**src/rtl/mod11_pkg.sv**
```systemverilog
// Shared constants, message-state encoding and the mod-11 fold helper
// for the streaming mod-11 accumulator.
package mod11_pkg;

    localparam int unsigned MOD_DIV  = 11;
    localparam int unsigned WORD_RES = 5;   // 2^64 mod 11
    localparam int unsigned RES_W    = 4;

    typedef enum logic {
        IDLE = 1'b0,
        OPEN = 1'b1
    } acc_state_t;

    // (WORD_RES*acc + r) mod 11; with acc, r <= 10 the sum is at most 60,
    // so a five-step compare chain covers every possible quotient.
    function automatic logic [RES_W-1:0] fold_mod11(
        input logic [RES_W-1:0] acc,
        input logic [RES_W-1:0] r
    );
        logic [5:0] s;
        s = 6'(WORD_RES) * {2'b00, acc} + {2'b00, r};
        if (s >= 6'(5 * MOD_DIV))
            s = s - 6'(5 * MOD_DIV);
        else if (s >= 6'(4 * MOD_DIV))
            s = s - 6'(4 * MOD_DIV);
        else if (s >= 6'(3 * MOD_DIV))
            s = s - 6'(3 * MOD_DIV);
        else if (s >= 6'(2 * MOD_DIV))
            s = s - 6'(2 * MOD_DIV);
        else if (s >= 6'(MOD_DIV))
            s = s - 6'(MOD_DIV);
        return s[RES_W-1:0];
    endfunction

endpackage

```
**src/rtl/div_64_11.sv**
```systemverilog
// Combinational residue of a 64-bit word modulo 11.
// X[64] is the most significant bit; R is in 0..10.
module div_64_11 (
    input  logic [64:1] X,
    output logic [3:0]  R
);

    logic [3:0] part;
    logic [4:0] t;

    // Bit-serial remainder, MSB first: part = (2*part + bit) mod 11.
    always_comb begin
        part = '0;
        t    = '0;
        for (int unsigned i = 64; i >= 1; i--) begin
            t = {part, X[i]};
            if (t >= 5'd11)
                t = t - 5'd11;
            part = t[3:0];
        end
        R = part;
    end

endmodule

```
**src/rtl/mod11_fold.sv**
```systemverilog
// Combinational Horner step: acc_next = (5*acc + r) mod 11.
module mod11_fold
    import mod11_pkg::*;
(
    input  logic [RES_W-1:0] acc,
    input  logic [RES_W-1:0] r,
    output logic [RES_W-1:0] acc_next
);

    // Single fold of the running residue with the new word residue.
    always_comb begin
        acc_next = fold_mod11(acc, r);
    end

endmodule

```
**src/rtl/mod11_stream_acc.sv**
```systemverilog
// Streaming mod-11 remainder of multi-word messages, MS word first.
// Stage A registers the word; stage B folds its residue into the running
// accumulator and, on the last word, loads the held result register.
module mod11_stream_acc
    import mod11_pkg::*;
#(
    parameter int unsigned CNT_W = 16
) (
    input  logic             clk,
    input  logic             rst,
    input  logic             in_valid,
    output logic             in_ready,
    input  logic [63:0]      in_data,
    input  logic             in_first,
    input  logic             in_last,
    output logic             out_valid,
    input  logic             out_ready,
    output logic [3:0]       out_rem,
    output logic [CNT_W-1:0] out_words,
    output logic             out_err
);

    logic             a_valid;
    logic             a_first;
    logic             a_last;
    logic [63:0]      a_data;
    logic             a_adv;

    logic [RES_W-1:0] r;
    logic [RES_W-1:0] acc;
    logic [RES_W-1:0] acc_fold;
    logic [RES_W-1:0] acc_new;
    logic [CNT_W-1:0] cnt;
    logic [CNT_W-1:0] cnt_new;
    logic             err;
    logic             err_new;
    logic             start_new;
    logic             proto_err;

    acc_state_t       state;
    acc_state_t       state_next;

    div_64_11 u_div (
        .X (a_data),
        .R (r)
    );

    mod11_fold u_fold (
        .acc      (acc),
        .r        (r),
        .acc_next (acc_fold)
    );

    // Only a last word can stall, and only while a previous result is unread.
    always_comb begin
        a_adv    = a_valid & ~(a_last & out_valid & ~out_ready);
        in_ready = ~a_valid | a_adv;
    end

    // Stage A: capture an accepted word with its framing flags.
    always_ff @(posedge clk) begin
        if (rst) begin
            a_valid <= 1'b0;
            a_first <= 1'b0;
            a_last  <= 1'b0;
            a_data  <= '0;
        end else if (in_ready) begin
            a_valid <= in_valid;
            if (in_valid) begin
                a_data  <= in_data;
                a_first <= in_first;
                a_last  <= in_last;
            end
        end
    end

    // Message state register.
    always_ff @(posedge clk) begin
        if (rst)
            state <= IDLE;
        else
            state <= state_next;
    end

    // Next message state plus whether this word opens a message and is malformed.
    always_comb begin
        state_next = state;
        start_new  = 1'b0;
        proto_err  = 1'b0;
        case (state)
            IDLE: begin
                start_new = 1'b1;
                proto_err = ~a_first;
                if (a_adv)
                    state_next = a_last ? IDLE : OPEN;
            end
            OPEN: begin
                start_new = a_first;
                proto_err = a_first;
                if (a_adv && a_last)
                    state_next = IDLE;
            end
            default: state_next = IDLE;
        endcase
    end

    // New accumulator, saturating word count and sticky error for the stage-A word.
    always_comb begin
        acc_new = start_new ? r : acc_fold;
        if (start_new)
            cnt_new = CNT_W'(1);
        else if (&cnt)
            cnt_new = cnt;
        else
            cnt_new = cnt + CNT_W'(1);
        err_new = start_new ? proto_err : err;
    end

    // Stage B: commit the fold when the stage-A word advances.
    always_ff @(posedge clk) begin
        if (rst) begin
            acc <= '0;
            cnt <= '0;
            err <= 1'b0;
        end else if (a_adv) begin
            acc <= acc_new;
            cnt <= cnt_new;
            err <= err_new;
        end
    end

    // Result register: a new load wins over a same-cycle consumer handshake.
    always_ff @(posedge clk) begin
        if (rst) begin
            out_valid <= 1'b0;
            out_rem   <= '0;
            out_words <= '0;
            out_err   <= 1'b0;
        end else if (a_adv && a_last) begin
            out_valid <= 1'b1;
            out_rem   <= acc_new;
            out_words <= cnt_new;
            out_err   <= err_new;
        end else if (out_ready) begin
            out_valid <= 1'b0;
        end
    end

    // The residue stage must never hand back a value outside 0..10.
    always_ff @(posedge clk) begin
        if (!rst && a_valid)
            assert (r < RES_W'(MOD_DIV));
    end

endmodule

```
**config.mk**
```make
export PLATFORM = ihp-sg13g2
export DESIGN_NAME = mod11_stream_acc
export DESIGN_NICKNAME = d
export VERILOG_FILES = /design/src/rtl/mod11_pkg.sv /design/src/rtl/div_64_11.sv /design/src/rtl/mod11_fold.sv /design/src/rtl/mod11_stream_acc.sv
export SDC_FILE = /design/constraint.sdc
export NUM_CORES = 1
export LEC_CHECK = 0
export BUFFER_PORTS_ARGS = -buffer_cell sg13g2_buf_2
export CORE_ASPECT_RATIO = 1.4
export CORE_MARGIN = 35
export CORE_UTILIZATION = 51
export DETAILED_ROUTE_END_ITERATION = 6
export PLACE_DENSITY = 0.67
export SLEW_MARGIN = 10
export SYNTH_ARGS = -nofsm -noshare
export SYNTH_HDL_FRONTEND = slang
export SYNTH_SLANG_ARGS = --single-unit
```
**constraint.sdc**
```tcl
create_clock -name clk -period 46.8 [get_ports clk]
set_input_delay 4.68 -clock clk [delete_from_list [all_inputs] [get_ports clk]]
set_output_delay 4.68 -clock clk [all_outputs]
set_load 0.03 [all_outputs]
```
==> results of run 1 <==
-- critical path, delay by kind of cell (launching register included) --
family | cells | cell delay, ps
flops | 1 | 230
mux | 4 | 550
xor+xnor | 2 | 410
buf+inv | 23 | 4340
compound gates | 63 | 14370
simple gates | 44 | 7140
-- metal layers --
layer	track usage [%]	routed length, um	part of all wire [%]	vias to the layer above
Metal1	-	-	-	13073
Metal2	23.5	45500	48	12341
Metal5	0	119	0.13	-
Metal3	13.1	38700	41	1531
Metal4	0.632	9480	10	36
-- layout by cell type, fill, tap and decap left out, types with 17 or more instances in the layout --
cell type / synthesis / routed
tiehi: 1 / 111
and4_1: 45 / 45
a21oi_1: 348 / 348
or2_1: 45 / 45
buf_16: 8 / 17
xnor2_1: 43 / 43
nor3_1: 123 / 123
nand3b_1: 28 / 28
nand2b_1: 63 / 63
dfrbpq_1: 111 / 111
nor4_1: 76 / 76
inv_1: 80 / 81
buf_2: 195 / 92
nand2_1: 424 / 424
and2_1: 108 / 108
nand2_2: 17 / 17
buf_1: 173 / 286
mux2_1: 48 / 48
a22oi_1: 118 / 118
nand4_1: 104 / 104
nand3_1: 215 / 215
a21oi_2: 49 / 49
o21ai_1: 281 / 281
and3_2: 21 / 21
or4_1: 26 / 26
a221oi_1: 176 / 176
nor2b_1: 35 / 35
a21o_1: 123 / 123
or3_1: 40 / 40
and3_1: 51 / 51
nor3_2: 20 / 20
nor2_1: 251 / 251
-- registers in the layout, indices dropped and copies added, names as in the netlist --
name,cells
a_data,64
cnt,16
out_words,16
acc,4
out_rem,4
a_first,1
a_last,1
a_valid,1
err,1
out_err,1
out_valid,1
state,1
-- logic make-up after synthesis --
kind of cell / Yosys count
other cells: 1
buf+inv: 683
flops: 111
mux: 53
xor+xnor: 49
compound gates: 1098
simple gates: 1737
-- how the worst max path moves through the flow --
stage / from / to / slack (ps) / cells past startpoint
CTS: a_data[63]$_SDFFE_PP0P_ / acc[2]$_SDFFE_PP0P_ / 20210 / 136
global placement: a_data[63]$_SDFFE_PP0P_ / acc[2]$_SDFFE_PP0P_ / 20560 / 134
global route: a_data[63]$_SDFFE_PP0P_ / out_rem[2]$_SDFFE_PP0P_ / 17130 / 137
floorplan: a_data[61]$_SDFFE_PP0P_ / acc[0]$_SDFFE_PP0P_ / 27510 / 181
finish: a_data[63]$_SDFFE_PP0P_ / acc[2]$_SDFFE_PP0P_ / 19550 / 136
detailed placement: a_data[63]$_SDFFE_PP0P_ / acc[2]$_SDFFE_PP0P_ / 20280 / 136
-- metrics by stage --
stage / instances / utilization, % / setup WS, ps
after floorplan: 3842 / - / 27510
after global placement: 3626 / 47.4 / 20560
after detailed placement: 3626 / 47.4 / 20280
after CTS: 3644 / 48.3 / 20210
after global routing: 3644 / 48.3 / 17130
final: 3644 / 48.3 / 19550
-- final cells by class --
class | count | share of cell area (%)
Clock buffer | 17 | 1.92
Clock inverter | 1 | 0.0135
Inverter | 89 | 1.29
Multi-Input combinational cell | 2937 | 74.0
Sequential cell | 111 | 13.5
Tie cell | 111 | 2.00
Timing Repair Buffer | 378 | 7.23
==> flow_summary_export.csv, run 1 <==
group,metric,value,unit
status,status,"complete, but fails checks",
status,violations,"max-fanout violations",
cts,cts-resized-gates,0,
finish,antenna-diode-count,0,
global_routing,grt_usage,9.07,%
global_routing,grt_max_degree,17,
timing,drv_fanout,1,
global_routing,antenna_found_initial,0,
yosys,synth.most_common_cell,"nand2_1",
routing,drc,0,
routing,routed_wl,93.8,mm
setup_path,slowest_stage,"a221oi_1",
setup_path,worstSetupEndpointType,"flop",
yosys,synth_top_flop_cell,"dfrbpq_1",
yosys,avgSynthCellArea,11.5,um2
die,ioPinCount,93,
yosys,synth-seq-area-share,12.7,%
timing,tightest_slew,616,ps
yosys,synth.distinct_cells,47,
die,initial_core_util,51.5,%
yosys,yosysTopAreaCellShare,12.7,%
placement,hpwl,76.0,mm
yosys,yosys_warnings,1,
global_routing,grt_pass1_wl,149,mm
yosys,synth_top_cells_by_count,"nand2_1, a21oi_1, o21ai_1, nor2_1, nand3_1",
finish,multi_input_area,29800,um2
setup_path,arrival,27350,ps
setup_path,critical_path_required,46900,ps
cts,cts_inserted_buffers,17,
finish,nets,3715,
yosys,synthXorXnorAreaFrac,1.66,%
setup_path,path_max_fanout,8,
timing,setup-violations-final,0,
cts,post_cts.repair.setup_buffers,0,
placement,portBuffers,92,
yosys,yosys.area_share.simple,37.8,%
routing,dr.pass1.iters,5,
placement,dpl-instance-area,39500,um2
setup_path,crit_path_max_incr_delay,510,ps
cts,root_buffer,"buf_16",
routing,wl_per_cell,25.7,um
finish,drive_above_1_share,7.57,%
cts,clkSinkCount,111,
timing,hold_viol_final,0,
yosys,synth_mux_area_share,2.35,%
timing,period_minus_slack,27250,ps
setup_path,rr_worst_depth,136,
min_path,holdPathEnd,"a_data[37]$_SDFFE_PP0P_",
routing,drt-vias-per-instance,7.40,
setup_path,r2r-start,"a_data[63]$_SDFFE_PP0P_",
die,die_y,413,um
yosys,yosys_register_bits,111,
setup_path,reg2reg_setup_slack,19550,ps
yosys,yosys.area.top_type,"dfrbpq_1",
finish,final_cell_area,40200,um2
min_path,hp-start,"a_data[37]$_SDFFE_PP0P_",
finish,fillers,5378,
die,dieArea,130000,um2
timing,rsz0062_at_grt,"no",
timing,finalCritPeriodShare,58.2,%
routing,ant_nets,0,
cts,clockBufferDepth,2,
timing,tns,0,ps
routing,drtIter0Drc,2312,
flow_run,cap_violations,0,
setup_path,path_class,"flop to flop",
cts,htree_levels,4,
setup_path,start_kind,"flop",
cts,clock_latency,230,ps
die,dieWidth,315,um
yosys,yosys-top-cells-area,"dfrbpq_1, a21oi_1, nand2_1",
setup_path,cpMostUsedCell,"a221oi_1",
min_path,whs_path_depth,2,
timing,clock.fmax,36.7,MHz
timing,report.final.slew_viol_count,0,
die,core-area,83300,um2
die,n_tap_cell,0,
global_routing,grt_pass1_vias,24445,
yosys,synth_comb_area_leader,"simple AND/OR/NAND/NOR gates",
yosys,synth_area,42900,um2
timing,finalClockSkew,3.58,ps
finish,register_area,5440,um2
routing,vias,26981,
finish,areaGrowthSynthToFinish,-6.23,%
cts,clk_pin_slew,30,ps
yosys,synth_compound_area_share,27.6,%
placement,gp_congestion,0.540,
min_path,min_path_type,"flop to flop",
cts,ctsHoldBuffers,0,
global_routing,overflow,0,
die,rows,90,
cts,cts_tree,"done",
timing,maxSlewHeadroom,75.4,%
yosys,syn_inst,3732,
timing,timing.hold.ws,294,ps
setup_path,r2r-end,"acc[2]$_SDFFE_PP0P_",
Power of run 1 is left out: the tool's default activity adds up to more than one toggle a clock period on the data nets, which glitch-free logic cannot reach.
==> run 2: changes to the inputs <==
Settings changed: ABC_AREA set to 1, PLACE_DENSITY 0.67 to 0.7.
Clock period 46.8 ns to 25.1 ns, I/O delays scaled along.
==> flow_summary_export.csv, run 2 <==
group,metric,value,unit
finish,nets,2012,
cts,ctsHoldBuffers,0,
cts,clock_latency,300,ps
yosys,yosys_register_bits,111,
finish,drive_above_1_share,24.7,%
finish,antenna-diode-count,0,
setup_path,worstSetupEndpointType,"flop",
timing,tightest_slew,423,ps
routing,drc,0,
min_path,hp-start,"err$_SDFFE_PP0P_",
global_routing,grt_pass1_wl,56.8,mm
global_routing,antenna_found_initial,0,
routing,vias,10564,
setup_path,cp_num_buf_inv,8,
status,status,"complete, but fails checks",
timing,period_minus_slack,22490,ps
setup_path,path_class,"flop to flop",
placement,dp_slack,2420,ps
yosys,synth_top_flop_cell,"dfrbpq_1",
setup_path,path_max_fanout,6,
timing,drv_fanout,1,
die,rows,60,
finish,layout_common_cells,"nand2_2, nand2_1, nand3_1, inv_1, a21oi_1",
cts,clockBufferDepth,2,
setup_path,critical_path_required,25270,ps
cts,clk_pin_slew,30,ps
yosys,yosys.area.top_type,"dfrbpq_1",
yosys,synth_compound_area_share,16.0,%
flow_run,cap_violations,0,
timing,finalClockSkew,4.64,ps
global_routing,grt_max_degree,17,
global_routing,overflow,0,
routing,ant_nets,0,
yosys,yosys.area_share.simple,44.7,%
routing,dr.pass1.iters,5,
routing,drt-vias-per-instance,5.44,
yosys,synth-seq-area-share,28.2,%
yosys,synth_area,19300,um2
die,ioPinCount,93,
timing,clock.fmax,44.5,MHz
finish,fillers,2233,
setup_path,r2r-start,"a_data[63]$_SDFFE_PP0P_",
timing,maxSlewHeadroom,83.1,%
setup_path,slowest_stage,"dfrbpq_2",
routing,wl_per_cell,18.3,um
timing,finalCritPeriodShare,89.6,%
setup_path,crit_start,"a_data[63]$_SDFFE_PP0P_",
setup_path,crit_path_max_incr_delay,210,ps
routing,metal3_length,13.0,mm
cts,cts_tree,"done",
yosys,yosysTopAreaCellShare,28.2,%
cts,htree_levels,4,
die,core-area,37200,um2
routing,wl_metal4,856,um
yosys,synth_top_cells_by_count,"nand2_2, nand2_1, nand3_1, inv_1, a21oi_1",
global_routing,grt_pass1_vias,9959,
setup_path,cp_top_family,"simple AND/OR/NAND/NOR gates",
timing,report.final.slew_viol_count,0,
status,violations,"max-fanout violations",
yosys,syn_inst,1661,
finish,largest_reg_flops,64,
yosys,synth_mux_area_share,0,%
finish,largest-register,"a_data",
timing,hold_viol_final,0,
cts,root_buffer,"buf_8",
yosys,avgSynthCellArea,11.6,um2
yosys,synthXorXnorAreaFrac,2.56,%
cts,clkSinkCount,111,
finish,top_regs,"a_data x64, cnt x16, out_words x16",
die,dieArea,70300,um2
die,n_tap_cell,0,
placement,portBuffers,92,
yosys,synth.most_common_cell,"nand2_2",
cts,cts_inserted_buffers,17,
timing,timing.final.ws_setup,2610,ps
setup_path,start_kind,"flop",
placement,gp_congestion,0.500,
finish,areaGrowthSynthToFinish,14.3,%
global_routing,grt_usage,6.50,%
yosys,yosys_warnings,1,
routing,routed_wl,35.5,mm
die,initial_core_util,51.8,%
routing,wl_metal2,21.6,mm
timing,setup-violations-final,0,
setup_path,cpMostUsedCell,"nand2_2",
min_path,min_path_type,"flop to flop",
yosys,synth.distinct_cells,34,
die,die_y,300,um
placement,hpwl,29.0,mm
setup_path,arrival,22660,ps
yosys,synth_comb_area_leader,"simple AND/OR/NAND/NOR gates",
yosys,yosys-top-cells-area,"dfrbpq_1, nand2_2, nand3_1",
die,dieWidth,234,um
finish,layout_commonest_cell,"nand2_2",
routing,drtIter0Drc,424,
[run 2: cell types whose count changed after synthesis, moves of 111 or more]
cell,change
buf_2,-195
nor3_1,-119
a221oi_1,-175
buf_4,-150
a22oi_1,-115
nor2_1,-207
inv_1,+111
nand2_1,-161
o21ai_1,-142
buf_1,-142
nand2_2,+263
a21oi_1,-193
[run 2: cell type report]
| type | count | area [um2] | share of cell area (%) |
|---|---|---|---|
| inverters | 205 | 1150 | 5.22 |
| repair buffers | 195 | 1590 | 7.24 |
| clock inverters | 1 | 5.44 | 0.0247 |
| multi-input cells | 1301 | 12300 | 55.7 |
| flip-flops and latches | 111 | 5440 | 24.7 |
| tie cells | 111 | 806 | 3.66 |
| clock buffers | 17 | 749 | 3.40 |
[run 2: cells by family (layout without fill, tap and decap cells)]
logic type      after synthesis  in the layout
simple gates                941            941
compound gates              326            326
buf+inv                     248            418
flops                       111            111
xor+xnor                     34             34
other cells                   1            111
[run 2: worst paths after layout]
| path | cells after the start | to | slack (ps) |
|---|---|---|---|
| hold / removal | 2 | err$_SDFFE_PP0P_ | 290 |
| setup reg to reg | 331 | out_rem[2]$_SDFFE_PP0P_ | 2610 |
| setup / recovery | 331 | out_rem[2]$_SDFFE_PP0P_ | 2610 |
| hold reg to reg | 2 | err$_SDFFE_PP0P_ | 290 |
[run 2: worst reg2reg max path, delay by kind of cell, from the launching register on]
family | cells | stage delay [ps]
simple gates | 318 | 21160
buf+inv | 8 | 590
compound gates | 4 | 290
flops | 1 | 210
xor+xnor | 1 | 210
[run 2: per-stage QoR]
step / hold WS [ps] / setup TNS [ps] / util (%) / std cells / area [um2]
floorplan: 269 / 0 / - / 1771 / 20100
detailed placement: 286 / 0 / 55.8 / 1870 / 20800
global route: 304 / -1120 / 59.2 / 1941 / 22000
CTS: 295 / 0 / 57.9 / 1888 / 21500
global placement: 280 / 0 / 55.8 / 1870 / 20800
finish: 290 / 0 / 59.2 / 1941 / 22000
[run 2: per-layer routing]
layer   track usage [%]  up-vias  part of all wire [%]
Metal2             18.0     4481                    61
Metal5                0        -                     0
Metal3             8.98      163                    37
Metal4                0        0                   2.4
Metal1                -     5920                     -
[run 2: timing repair]
item / in CTS / in global routing
endpoints found under the setup margin: 0 / 8
resized for setup: 0 / 25
hold endpoints to repair: 0 / 0
setup buffers: 0 / 53
Power of run 2 is left out for the same reason.
